<file path="config.mk">
export PLATFORM = asap7
export DESIGN_NAME = cdc_bus_rx
export DESIGN_NICKNAME = d
export VERILOG_FILES = /design/src/rtl/cdc_bus_rx_pkg.sv /design/src/rtl/cdc_sync_bit.sv /design/src/rtl/cdc_bus_rx.sv
export SDC_FILE = /design/constraint.sdc
export NUM_CORES = 1
export LEC_CHECK = 0
export ABC_AREA = 0
export ABC_CLOCK_PERIOD_IN_PS = 155
export BUFFER_PORTS_ARGS = -buffer_cell BUFx4_ASAP7_75t_R
export CORE_MARGIN = 2
export CORE_UTILIZATION = 47
export CORNER = BC
export CTS_CLUSTER_SIZE = 30
export DETAILED_ROUTE_END_ITERATION = 7
export GPL_TIMING_DRIVEN = 0
export PLACE_DENSITY_LB_ADDON = 0.25
export SLEW_MARGIN = 5
export SYNTH_ARGS = -nofsm -noshare
export SYNTH_HDL_FRONTEND = slang
export SYNTH_HIERARCHICAL = 1
export SYNTH_MINIMUM_KEEP_SIZE = 0
export SYNTH_SLANG_ARGS = --single-unit
</file>
<file path="constraint.sdc">
# times in ps, capacitances in fF
create_clock -name dst_clk -period 155 [get_ports dst_clk]
set_input_delay 15.5 -clock dst_clk [delete_from_list [all_inputs] [get_ports dst_clk]]
set_output_delay 15.5 -clock dst_clk [all_outputs]
set_load 2 [all_outputs]
</file>
<file path="src/rtl/cdc_bus_rx_pkg.sv">
// Shared constants for the cdc_bus_rx receiver.
// The synchronizer depth macro is normally supplied by the integrator's params.vh.
`ifndef pSYNC_STAGES
`define pSYNC_STAGES 2
`endif

package cdc_bus_rx_pkg;

    // Metastability protection needs at least two stages.
    localparam int unsigned SYNC_STAGES = (`pSYNC_STAGES < 2) ? 2 : `pSYNC_STAGES;
    localparam int unsigned COUNT_W     = 16;

endpackage

</file>
<file path="src/rtl/cdc_sync_bit.sv">
// Single-bit level synchronizer: DEPTH flops in series, cleared by reset.
import cdc_bus_rx_pkg::*;

module cdc_sync_bit #(
    parameter int unsigned DEPTH = SYNC_STAGES
) (
    input  logic clk,
    input  logic rst_n,
    input  logic d,
    output logic q
);

    (* ASYNC_REG = "TRUE" *) logic [DEPTH-1:0] sync_ff;

    always_ff @(posedge clk or negedge rst_n) begin
        if (!rst_n) begin
            sync_ff <= '0;
        end else begin
            sync_ff <= {sync_ff[DEPTH-2:0], d};
        end
    end

    assign q = sync_ff[DEPTH-1];

endmodule

</file>
<file path="src/rtl/cdc_bus_rx.sv">
// Destination side of a 4-phase req/ack bundled-data crossing.
// Captures src_data once the synchronized request is seen and hands it downstream.
import cdc_bus_rx_pkg::*;

module cdc_bus_rx #(
    parameter int unsigned pDATA_WIDTH = 32
) (
    input  logic                   dst_clk,
    input  logic                   dst_rst_n,
    input  logic                   src_req,
    input  logic [pDATA_WIDTH-1:0] src_data,
    output logic                   src_ack,
    output logic [pDATA_WIDTH-1:0] dst_data,
    output logic                   dst_valid,
    input  logic                   dst_ready,
    output logic                   proto_err,
    output logic [COUNT_W-1:0]     xfer_count
);

    typedef enum logic [1:0] {
        IDLE   = 2'd0,
        VALID  = 2'd1,
        ACK_HI = 2'd2
    } state_t;

    state_t state;
    logic   req_s;

    cdc_sync_bit #(
        .DEPTH(SYNC_STAGES)
    ) u_req_sync (
        .clk   (dst_clk),
        .rst_n (dst_rst_n),
        .d     (src_req),
        .q     (req_s)
    );

    always_ff @(posedge dst_clk or negedge dst_rst_n) begin
        if (!dst_rst_n) begin
            state      <= IDLE;
            src_ack    <= 1'b0;
            dst_data   <= '0;
            dst_valid  <= 1'b0;
            proto_err  <= 1'b0;
            xfer_count <= '0;
        end else begin
            case (state)
                IDLE: begin
                    src_ack <= 1'b0;
                    if (req_s) begin
                        dst_data  <= src_data;
                        dst_valid <= 1'b1;
                        state     <= VALID;
                    end
                end
                VALID: begin
                    // Sender withdrew before being acknowledged; the word is still delivered.
                    if (!req_s) begin
                        proto_err <= 1'b1;
                    end
                    if (dst_ready) begin
                        dst_valid  <= 1'b0;
                        src_ack    <= 1'b1;
                        xfer_count <= xfer_count + 16'd1;
                        state      <= ACK_HI;
                    end
                end
                ACK_HI: begin
                    if (!req_s) begin
                        src_ack <= 1'b0;
                        state   <= IDLE;
                    end
                end
                default: begin
                    src_ack   <= 1'b0;
                    dst_valid <= 1'b0;
                    state     <= IDLE;
                end
            endcase
        end
    end

endmodule

</file>
==> results of run 1 <==
==> repair_timing <==
action | 4_1_cts | 5_1_grt
hold buffers | 67 | 4
setup endpoints to repair | 44 | 53
setup buffers | 14 | 8
gates cloned | 0 | 3
endpoints found under the hold margin | 89 | 4
pin swaps | 8 | 6
gates resized for setup | 11 | 49
==> Yosys cell counts <==
master	count	share of area (%)
DFFASRHQNx1	55	59
INVx1	52	6.4
AO21x1	35	8.6
NOR2x1	35	8.6
BUFx2	7	1.4
XNOR2x1	7	3.4
OR4x1	6	1.7
XNOR2x2	6	2.7
AND2x2	4	0.98
OR3x4	4	1.5
AND3x1	2	0.49
INVx2	2	0.33
INVx3	2	0.41
OAI21x1	2	0.65
OR3x1	2	0.49
OR4x2	2	0.65
TIEHIx1	2	0.25
BUFx6f	1	0.41
NAND2x1	1	0.25
OA211x2	1	0.33
OA21x2	1	0.29
OA22x2	1	0.41
OR2x2	1	0.25
OR3x2	1	0.29
OR5x1	1	0.33
OR5x2	1	0.37
==> flip-flops by register name (all words and copies together) (netlist names) <==
name,count
xfer_count,16
src_ack,1
dst_data,32
state,2
u_req_sync/sync_ff,2
proto_err,1
dst_valid,1
==> path summary, 6_finish.rpt <==
path                                    endpoint  slack [ps]  cells past startpoint
hold / removal                     xfer_count[5]           5                      3
setup reg to reg                  xfer_count[12]         -16                      5
max in group asynchronous         xfer_count[11]          95                      4
hold reg to reg            u_req_sync/sync_ff[1]          36                      1
min in group dst_clk                    state[0]           9                      4
setup / recovery                  xfer_count[12]         -16                      5
==> report_power, final <==
group / total [mW] / internal, mW / switching [mW]
Clock: 0.272 / 0.111 / 0.161
Sequential: 1.03 / 0.826 / 0.202
Combinational: 1.67 / 0.979 / 0.694
==> metal layers <==
metal	share of wire, %	vias up	global-route usage (%)	wire length (um)
M7	0	-	0	0
M6	0	0	0	0
M5	4.7	0	2.21	46
M4	10	55	2.57	98
M3	52	230	14.2	507
M2	33	1627	13.3	318
M1	-	1121	-	-
==> layout make-up <==
| type | count | area (sq um) |
|---|---|---|
| plain buffers | 8 | 1.57 |
| clock buffers | 8 | 0.787 |
| fillers | 301 | 12.6 |
| inverters | 56 | 2.58 |
| multi-input cells | 113 | 13.2 |
| flip-flops and latches | 55 | 20.8 |
| well taps | 62 | 1.81 |
| tie cells | 55 | 2.41 |
| repair buffers | 179 | 16.5 |
==> worst max-delay path: cells and delay by family, from the launching register on <==
kind	cells	cell delay (ps)
and+or+nand+nor	2	69
xor gates and xnor gates	1	10
DFF	1	51
buffers and inverters	2	26
==> kinds of logic (layout without fill, tap and decap cells) <==
family	after synthesis	in the layout	share of synthesized area (%)
other	2	55	0.245
AO/OA/AOI/OAI	40	40	10.3
XOR/XNOR	13	13	6.14
AND/OR/NAND/NOR	60	60	15.9
buffers and inverters	64	251	8.96
flip-flops	55	55	58.5
==> placed cells by master (no fill, tap or decap), drive strengths merged <==
cell type | Yosys | routed
OR3 | 7 | 7
AND2 | 4 | 4
AND3 | 2 | 2
OA21 | 1 | 1
AO21 | 35 | 35
DFFASRHQN | 55 | 55
NAND2 | 1 | 1
OAI21 | 2 | 2
OA22 | 1 | 1
OA211 | 1 | 1
INV | 56 | 56
XNOR2 | 13 | 13
OR4 | 8 | 8
OR5 | 2 | 2
BUF | 8 | 195
OR2 | 1 | 1
NOR2 | 35 | 35
TIEHI | 2 | 55
==> results by group, run 1 <==
Run status
  • Run status: finished, violations left
  • Failing checks: negative setup slack

Floorplan
  • Die H: 12.7 um
  • Die W: 12.7 um
  • Initial Util: 49.3%
  • Io pins: 87
  • Die area: 161 sq um
  • Area of the core: 72.3 sq um
  • Row count: 31

STA
  • Number of setup violations in the final report: 35
  • Final setup margin: -16.2 ps
  • Slew Limit Headroom: 73.5%
  • Pins over their slew limit: 0
  • Final worst-path cycle share: 110%
  • Worst slew pin tran: 84.9 ps
  • Setup TNS: -248 ps
  • Period minus WS final: 171 ps
  • Hold Fails Final Rpt: 0
  • Hold slack: 5.48 ps
  • Achievable Freq: 5840 MHz
  • RSZ-0062 raised after global routing: yes
  • Clk_skew: 4.83 ps

Placement
  • Port Buffers: 86
  • RePlAce Congestion: 0.543
  • Dpl ws: -30.7 ps
  • Cell Area, Placed: 48.7 sq um
  • Inst Count DP: 435
  • Post-DP HPWL: 614 um

Job
  • Max-cap check violation count: 0

Worst setup path
  • Req. time, crit path: 184 ps
  • Worst path max stage delay: 51 ps
  • Critical path cell sequence: INVx2, OR5x2, BUFx6f, OR4x1, XNOR2x1
  • Worst setup startpoint: state[1]
  • Worst setup path class: flip-flop to flip-flop
  • Slowest cell on the critical path: DFFASRHQNx1
  • Critical path startpoint category: flip-flop
  • Nature of the critical path endpoint: flip-flop
  • CP Data Arrival Time: 200 ps
  • Worst R2R Start: state[1]
  • Critical path peak fanout: 7

Route
  • Via count: 3033
  • Drt first pass iters: 4
  • DRC viols: 0
  • Starting DRT DRC Count: 123
  • DR WL/cell: 1.81 um
  • Antenna Nets Post-Route: 0
  • Via/cell ratio: 5.66
  • Total Wirelength: 970 um

Yosys
  • Register area share after synthesis: 58.5%
  • Netlist Area Pre-Place: 35.6 sq um
  • Synth Instances: 234
  • Yosys warnings: 33
  • Syn_area_per_cell: 0.152 sq um
  • Synth cell types: 26
  • #FFs+latches synth: 55

Pwr
  • Pwr dens: 49800 nW/um^2
  • Worst vdd ir: 11.5 mV
  • Leak: 31.5 nW
  • Total power draw: 2.97 mW

Clock tree
  • Max Root-Sink Buffers: 2
  • Skew-Pair Late Insertion Delay: 43 ps
  • Clock Sinks: 55
  • Cts bufs inserted: 5
  • CTS root buf: BUFx2
  • Clock transition at the registers of the reported paths: 34 ps
  • CTS tree: done
  • H-tree levels: 2

Layout
  • Fin cells: 536
  • Design area: 59.7 sq um
  • Antenna diodes: 0
  • Share of cells above drive strength 1: 52.5%
  • P&R area growth vs syn: 67.5%
  • Final core occ: 82.5%
  • Final nets: 509

Hold path
  • Worst hold path type: input pin to asynchronous set/reset pin

Global route
  • Vias in the first global route: 2880
  • First-pass GRT wire length: 1440 um
  • GRT Total Usage: 6.64%
  • Largest net degree at the start of global routing: 44
  • Grt total ovfl: 0
Note: power is estimated with default switching activity, not from simulation.
==> inputs of run 2 (changes only) <==
--- a/config.mk
+++ b/config.mk
@@ -6,10 +6,10 @@
 export NUM_CORES = 1
 export LEC_CHECK = 0
 export ABC_AREA = 0
-export ABC_CLOCK_PERIOD_IN_PS = 155
+export ABC_CLOCK_PERIOD_IN_PS = 190
 export BUFFER_PORTS_ARGS = -buffer_cell BUFx4_ASAP7_75t_R
 export CORE_MARGIN = 2
-export CORE_UTILIZATION = 47
+export CORE_UTILIZATION = 48
 export CORNER = BC
 export CTS_CLUSTER_SIZE = 30
 export DETAILED_ROUTE_END_ITERATION = 7
==> constraint.sdc (replaced) <==
# times in ps, capacitances in fF
create_clock -name dst_clk -period 190 [get_ports dst_clk]
set_input_delay 19 -clock dst_clk [delete_from_list [all_inputs] [get_ports dst_clk]]
set_output_delay 19 -clock dst_clk [all_outputs]
set_load 2 [all_outputs]
==> run 2 against run 1 <==
Net effect:
- the flow now finishes without violations
- non-clock buffer count is 51 lower
- sequential cell count stayed put
- power is 30% lower
- cell area down 12%
- register-to-register slack gained 23 ps
- first-iteration DRC count down 54%
- critical path type unchanged
- critical endpoint unchanged
==> results by group, run 2 (synthesis results as in run 1) <==
STA
  • RSZ-0062 raised after global routing: no
  • Pins over their slew limit: 0
  • Clk_skew: 4.05 ps
  • Period minus WS final: 183 ps
  • Number of setup violations in the final report: 0
  • Hold Fails Final Rpt: 0
  • Setup TNS: 0 ps
  • Achievable Freq: 5460 MHz
  • Worst slew pin tran: 121 ps
  • Slew Limit Headroom: 62.3%
  • Hold slack: 2.13 ps
  • Final worst-path cycle share: 96.4%

Layout
  • Most frequent cells in the layout: 86 x BUFx4, 55 x DFFASRHQNx1, 55 x TIEHIx1, 54 x BUFx2, 52 x INVx1
  • Share of cells above drive strength 1: 40.2%
  • Storage cell area: 20.8 sq um
  • Multi-input gate area: 11.5 sq um
  • Biggest regs: dst_data: 32 flops, xfer_count: 16 flops
  • Fillers: 369
  • Commonest non-fill, non-tap cell in the layout: BUFx4
  • Antenna diodes: 0
  • P&R area growth vs syn: 47.0%
  • Max FFs per register: 32
  • Final nets: 458
  • Biggest register: dst_data

Worst setup path
  • Slowest cell on the critical path: DFFASRHQNx1
  • CP Data Arrival Time: 212 ps
  • Nature of the critical path endpoint: flip-flop
  • Critical path peak fanout: 10
  • Worst setup startpoint: state[0]
  • Critical path startpoint category: flip-flop
  • Worst setup path class: flip-flop to flip-flop
  • Req. time, crit path: 219 ps
  • Worst path max stage delay: 56 ps
  • Critical path cell sequence: OR5x2, BUFx6f, OR4x1, XNOR2x1
  • CP delay by family, top: simple AND/OR/NAND/NOR gates
  • Worst R2R Start: state[0]
  • Bufs and invs on worst path: 1

Placement
  • Post-DP HPWL: 600 um
  • Port Buffers: 86
  • RePlAce Congestion: 0.560

Floorplan
  • Area of the core: 71.4 sq um
  • Die H: 12.6 um
  • Initial Util: 49.9%
  • Io pins: 87
  • Die area: 159 sq um
  • Die W: 12.6 um
  • Row count: 31

Hold path
  • Hold Startpoint: src_data[13]
  • Worst hold path type: input pin to flip-flop

Route
  • M2 Wirelength: 291 um
  • Via count: 2627
  • M3 routed WL: 379 um
  • Drt first pass iters: 4
  • Antenna Nets Post-Route: 0
  • M4 wire len: 85 um
  • DRC viols: 0
  • Total Wirelength: 810 um
  • DR WL/cell: 1.67 um
  • Starting DRT DRC Count: 56
  • Via/cell ratio: 5.42

Global route
  • Largest net degree at the start of global routing: 56
  • First-pass GRT wire length: 1330 um
  • GRT Total Usage: 6.28%
  • Grt total ovfl: 0
  • Vias in the first global route: 2552

Pwr
  • Pwr dens: 39600 nW/um^2
  • Leak: 25.1 nW
  • Worst vdd ir: 8.13 mV

Clock tree
  • Max Root-Sink Buffers: 2
  • H-tree levels: 2
  • Clock transition at the registers of the reported paths: 35 ps
  • Skew-Pair Late Insertion Delay: 42 ps
  • Clock Sinks: 55
  • CTS tree: done
  • Cts bufs inserted: 5
  • CTS root buf: BUFx2

Run status
  • Run status: completed

Job
  • Max-cap check violation count: 0
[run 2: timing repair]
item                                   4_1_cts  5_1_grt
pin swaps                                    0        0
setup endpoints to repair                    1        6
resized for setup                            0        0
endpoints found under the hold margin       88        9
setup buffers                                1        1
hold buffers                                35        5
[run 2: final timing paths]
path,to,slack (ps),depth (start not counted)
worst max-delay path,xfer_count[12],7,4
worst min-delay path,dst_data[13],2,3
worst max register to register,xfer_count[12],7,4
worst min register to register,u_req_sync/sync_ff[1],36,1
max in group asynchronous,dst_data[16],146,3
min in group asynchronous,xfer_count[2],4,3
[run 2: final cells by class]
class | instances | area share [%]
Buffer | 8 | 1.25
Clock buffer | 8 | 1.42
Timing Repair Buffer | 128 | 22.7
Tap cell | 62 | 3.45
Tie cell | 55 | 4.59
Inverter | 56 | 4.84
Sequential cell | 55 | 39.8
Multi-Input combinational cell | 113 | 22.0
[run 2: stage by stage]
step	cell area (sq um)	power (mW)	cells	setup slack [ps]	util [%]
after global placement	48.5	1.84	435	5.96	68.0
after detailed placement	48.5	1.85	435	4.95	68.0
final	52.4	2.08	485	6.88	73.3
after global routing	52.4	2.16	485	3.25	73.3
after CTS	51.9	2.08	479	0.305	72.7
after floorplan	38.0	1.44	287	14.3	-
[run 2: routing by layer]
metal	GRT usage (%)	share of wire [%]	vias to the layer above
M6	0	0	0
M7	0	0	-
M5	2.49	6.4	2
M2	13.3	36	1376
M4	2.97	10	57
M1	-	-	1019
M3	12.1	47	173
[run 2: worst min-delay path, stage by stage]
cell	delay [ps]
BUFx2	10
BUFx4	17
AO21x1	14
[run 2: report_power, final]
group,internal (mW),leakage (nW),total (mW),switching (mW)
clock network,0.0853,0.533,0.216,0.131
logic,0.586,18.2,1.04,0.454
registers,0.674,6.40,0.821,0.147
total,1.34,25.1,2.08,0.731
==> inputs of run 3 (changes only) <==
--- a/config.mk
+++ b/config.mk
@@ -7,12 +7,12 @@
 export LEC_CHECK = 0
 export ABC_AREA = 0
 export ABC_CLOCK_PERIOD_IN_PS = 190
-export BUFFER_PORTS_ARGS = -buffer_cell BUFx4_ASAP7_75t_R
 export CORE_MARGIN = 2
 export CORE_UTILIZATION = 48
 export CORNER = BC
 export CTS_CLUSTER_SIZE = 30
 export DETAILED_ROUTE_END_ITERATION = 7
+export DONT_BUFFER_PORTS = 1
 export GPL_TIMING_DRIVEN = 0
 export PLACE_DENSITY_LB_ADDON = 0.25
 export SLEW_MARGIN = 5
==> run 3 against run 2 <==
Net effect:
- die area unchanged
- core utilization decreased by 5.2 points
- via count increased by 2.3%
- power decreased by 11%
- combinational power decreased by 21%
- largest cell class unchanged
==> results by group, run 3 (synthesis results as in run 1) <==
Clock tree
  • CTS tree: done
  • Cts bufs inserted: 5
  • H-tree levels: 2
  • CTS root buf: BUFx2
  • Clock transition at the registers of the reported paths: 40 ps
  • Skew-Pair Late Insertion Delay: 46 ps
  • Clock Sinks: 55
  • Max Root-Sink Buffers: 2
  • CTS resizes: 0

Placement
  • Port Buffers: 0
  • RePlAce Congestion: 0.558
  • Dpl ws: 3.81 ps
  • Post-DP HPWL: 562 um

Floorplan
  • Io pins: 87
  • Initial Util: 49.9%
  • Die H: 12.6 um
  • Die area: 159 sq um
  • Die W: 12.6 um
  • Area of the core: 71.4 sq um
  • Row count: 31

Worst setup path
  • Cell count of the worst reg-to-reg path: 5
  • Critical path startpoint category: flip-flop
  • Critical path peak fanout: 4
  • Req. time, crit path: 226 ps
  • Levels on crit path: 5
  • CP delay by family, top: simple AND/OR/NAND/NOR gates
  • Slowest cell on the critical path: DFFASRHQNx1
  • Nature of the critical path endpoint: flip-flop
  • CP Data Arrival Time: 222 ps
  • Worst path max stage delay: 58 ps
  • Worst setup path class: flip-flop to flip-flop
  • Critical path cell sequence: INVx2, OR5x2, BUFx3, OR4x2, XNOR2x2
  • Bufs and invs on worst path: 2

Layout
  • Fillers: 357
  • Final nets: 439
  • Storage cell area: 20.8 sq um
  • Share of cells above drive strength 1: 37.4%
  • Commonest non-fill, non-tap cell in the layout: BUFx2
  • Antenna diodes: 0
  • P&R area growth vs syn: 36.6%
  • Multi-input gate area: 11.5 sq um
  • Max FFs per register: 32
  • Biggest regs: dst_data: 32 flops, xfer_count: 16 flops
  • Most frequent cells in the layout: 117 x BUFx2, 55 x DFFASRHQNx1, 55 x TIEHIx1, 52 x INVx1
  • Biggest register: dst_data

Global route
  • First-pass GRT wire length: 1340 um
  • GRT Total Usage: 6.40%
  • Vias in the first global route: 2631
  • Grt total ovfl: 0
  • Largest net degree at the start of global routing: 56

STA
  • Period minus WS final: 187 ps
  • Final setup margin: 3.36 ps
  • Number of setup violations in the final report: 0
  • Final worst-path cycle share: 98.2%
  • Setup TNS: 0 ps
  • RSZ-0062 raised after global routing: no
  • Hold Fails Final Rpt: 0
  • Achievable Freq: 5360 MHz
  • Clk_skew: 5.51 ps
  • Worst slew pin tran: 207 ps
  • Pins over their slew limit: 0
  • Slew Limit Headroom: 35.2%

Pwr
  • Leak: 21.6 nW
  • Worst vdd ir: 7.01 mV
  • Pwr dens: 38000 nW/um^2

Hold path
  • Hold Crit Depth: 4
  • Worst hold path type: input pin to flip-flop

Route
  • Via count: 2687
  • DR WL/cell: 1.81 um
  • Total Wirelength: 842 um
  • Antenna Nets Post-Route: 0
  • Via/cell ratio: 5.77
  • Starting DRT DRC Count: 48
  • Drt first pass iters: 2
  • DRC viols: 0

Run status
  • Run status: completed

Job
  • Max-cap check violation count: 0
## run 3: cell types whose count changed in the layout (fill, tap and decap cells not counted), sizes merged
cell and delta:
BUF -22, INV +2, CKINVDC +1
## run 3: worst paths after layout
check	from	slack [ps]	end
setup / recovery	state[1]	3	xfer_count[7]
hold / removal	src_req	4	u_req_sync/sync_ff[0]
setup reg to reg	state[1]	3	xfer_count[7]
hold reg to reg	u_req_sync/sync_ff[0]	35	u_req_sync/sync_ff[1]
max in group asynchronous	dst_rst_n	129	xfer_count[10]
min in group asynchronous	dst_rst_n	7	xfer_count[3]
## run 3: repair_timing
action	4_1_cts	5_1_grt
setup endpoints to repair	5	5
hold buffers	101	4
endpoints found under the hold margin	94	4
setup buffers	3	1
## run 3: final cells by class
type	instances	area share (%)
Clock inverter	3	1.14
Tie cell	55	4.94
Inverter	56	5.21
Multi-Input combinational cell	113	23.6
Tap cell	62	3.71
Timing Repair Buffer	109	16.4
Buffer	8	1.35
Clock buffer	5	0.749
Sequential cell	55	42.8
## run 3: metal layers
| layer | vias to the layer above | part of all wire [%] | global-route usage [%] | routed length (um) |
|---|---|---|---|---|
| M1 | 979 | - | - | - |
| M2 | 1442 | 35 | 12.9 | 294 |
| M3 | 200 | 48 | 13.2 | 400 |
| M4 | 66 | 10 | 2.50 | 87 |
| M5 | 0 | 7.1 | 2.66 | 60 |
| M6 | 0 | 0 | 0 | 0 |
| M7 | - | 0 | 0 | 0 |
## run 3: report_power, final
group	internal (mW)	switching (mW)	leakage, nW	total, mW
clock network	0.0545	0.157	0.496	0.212
logic	0.381	0.436	14.8	0.817
registers	0.675	0.147	6.40	0.822
total	1.11	0.741	21.6	1.85
## run 3: worst register-to-register path, delay by kind of cell, from the launching register on
kind          cells  stage delay (ps)
buf+inv           2               29
simple gates      2               70
xor+xnor          1               21
flops             1               58
## run 3: stage by stage
step	cell area [sq um]	power, mW	utilization [%]	hold slack, ps	cells
after floorplan	38.0	1.44	-	2.10	287
after global placement	39.8	1.51	55.7	4.77	349
after detailed placement	39.8	1.52	55.7	3.53	349
after CTS	48.3	1.85	67.6	-9.26	461
after global routing	48.7	1.92	68.2	1.85	466
final	48.7	1.85	68.2	3.74	466
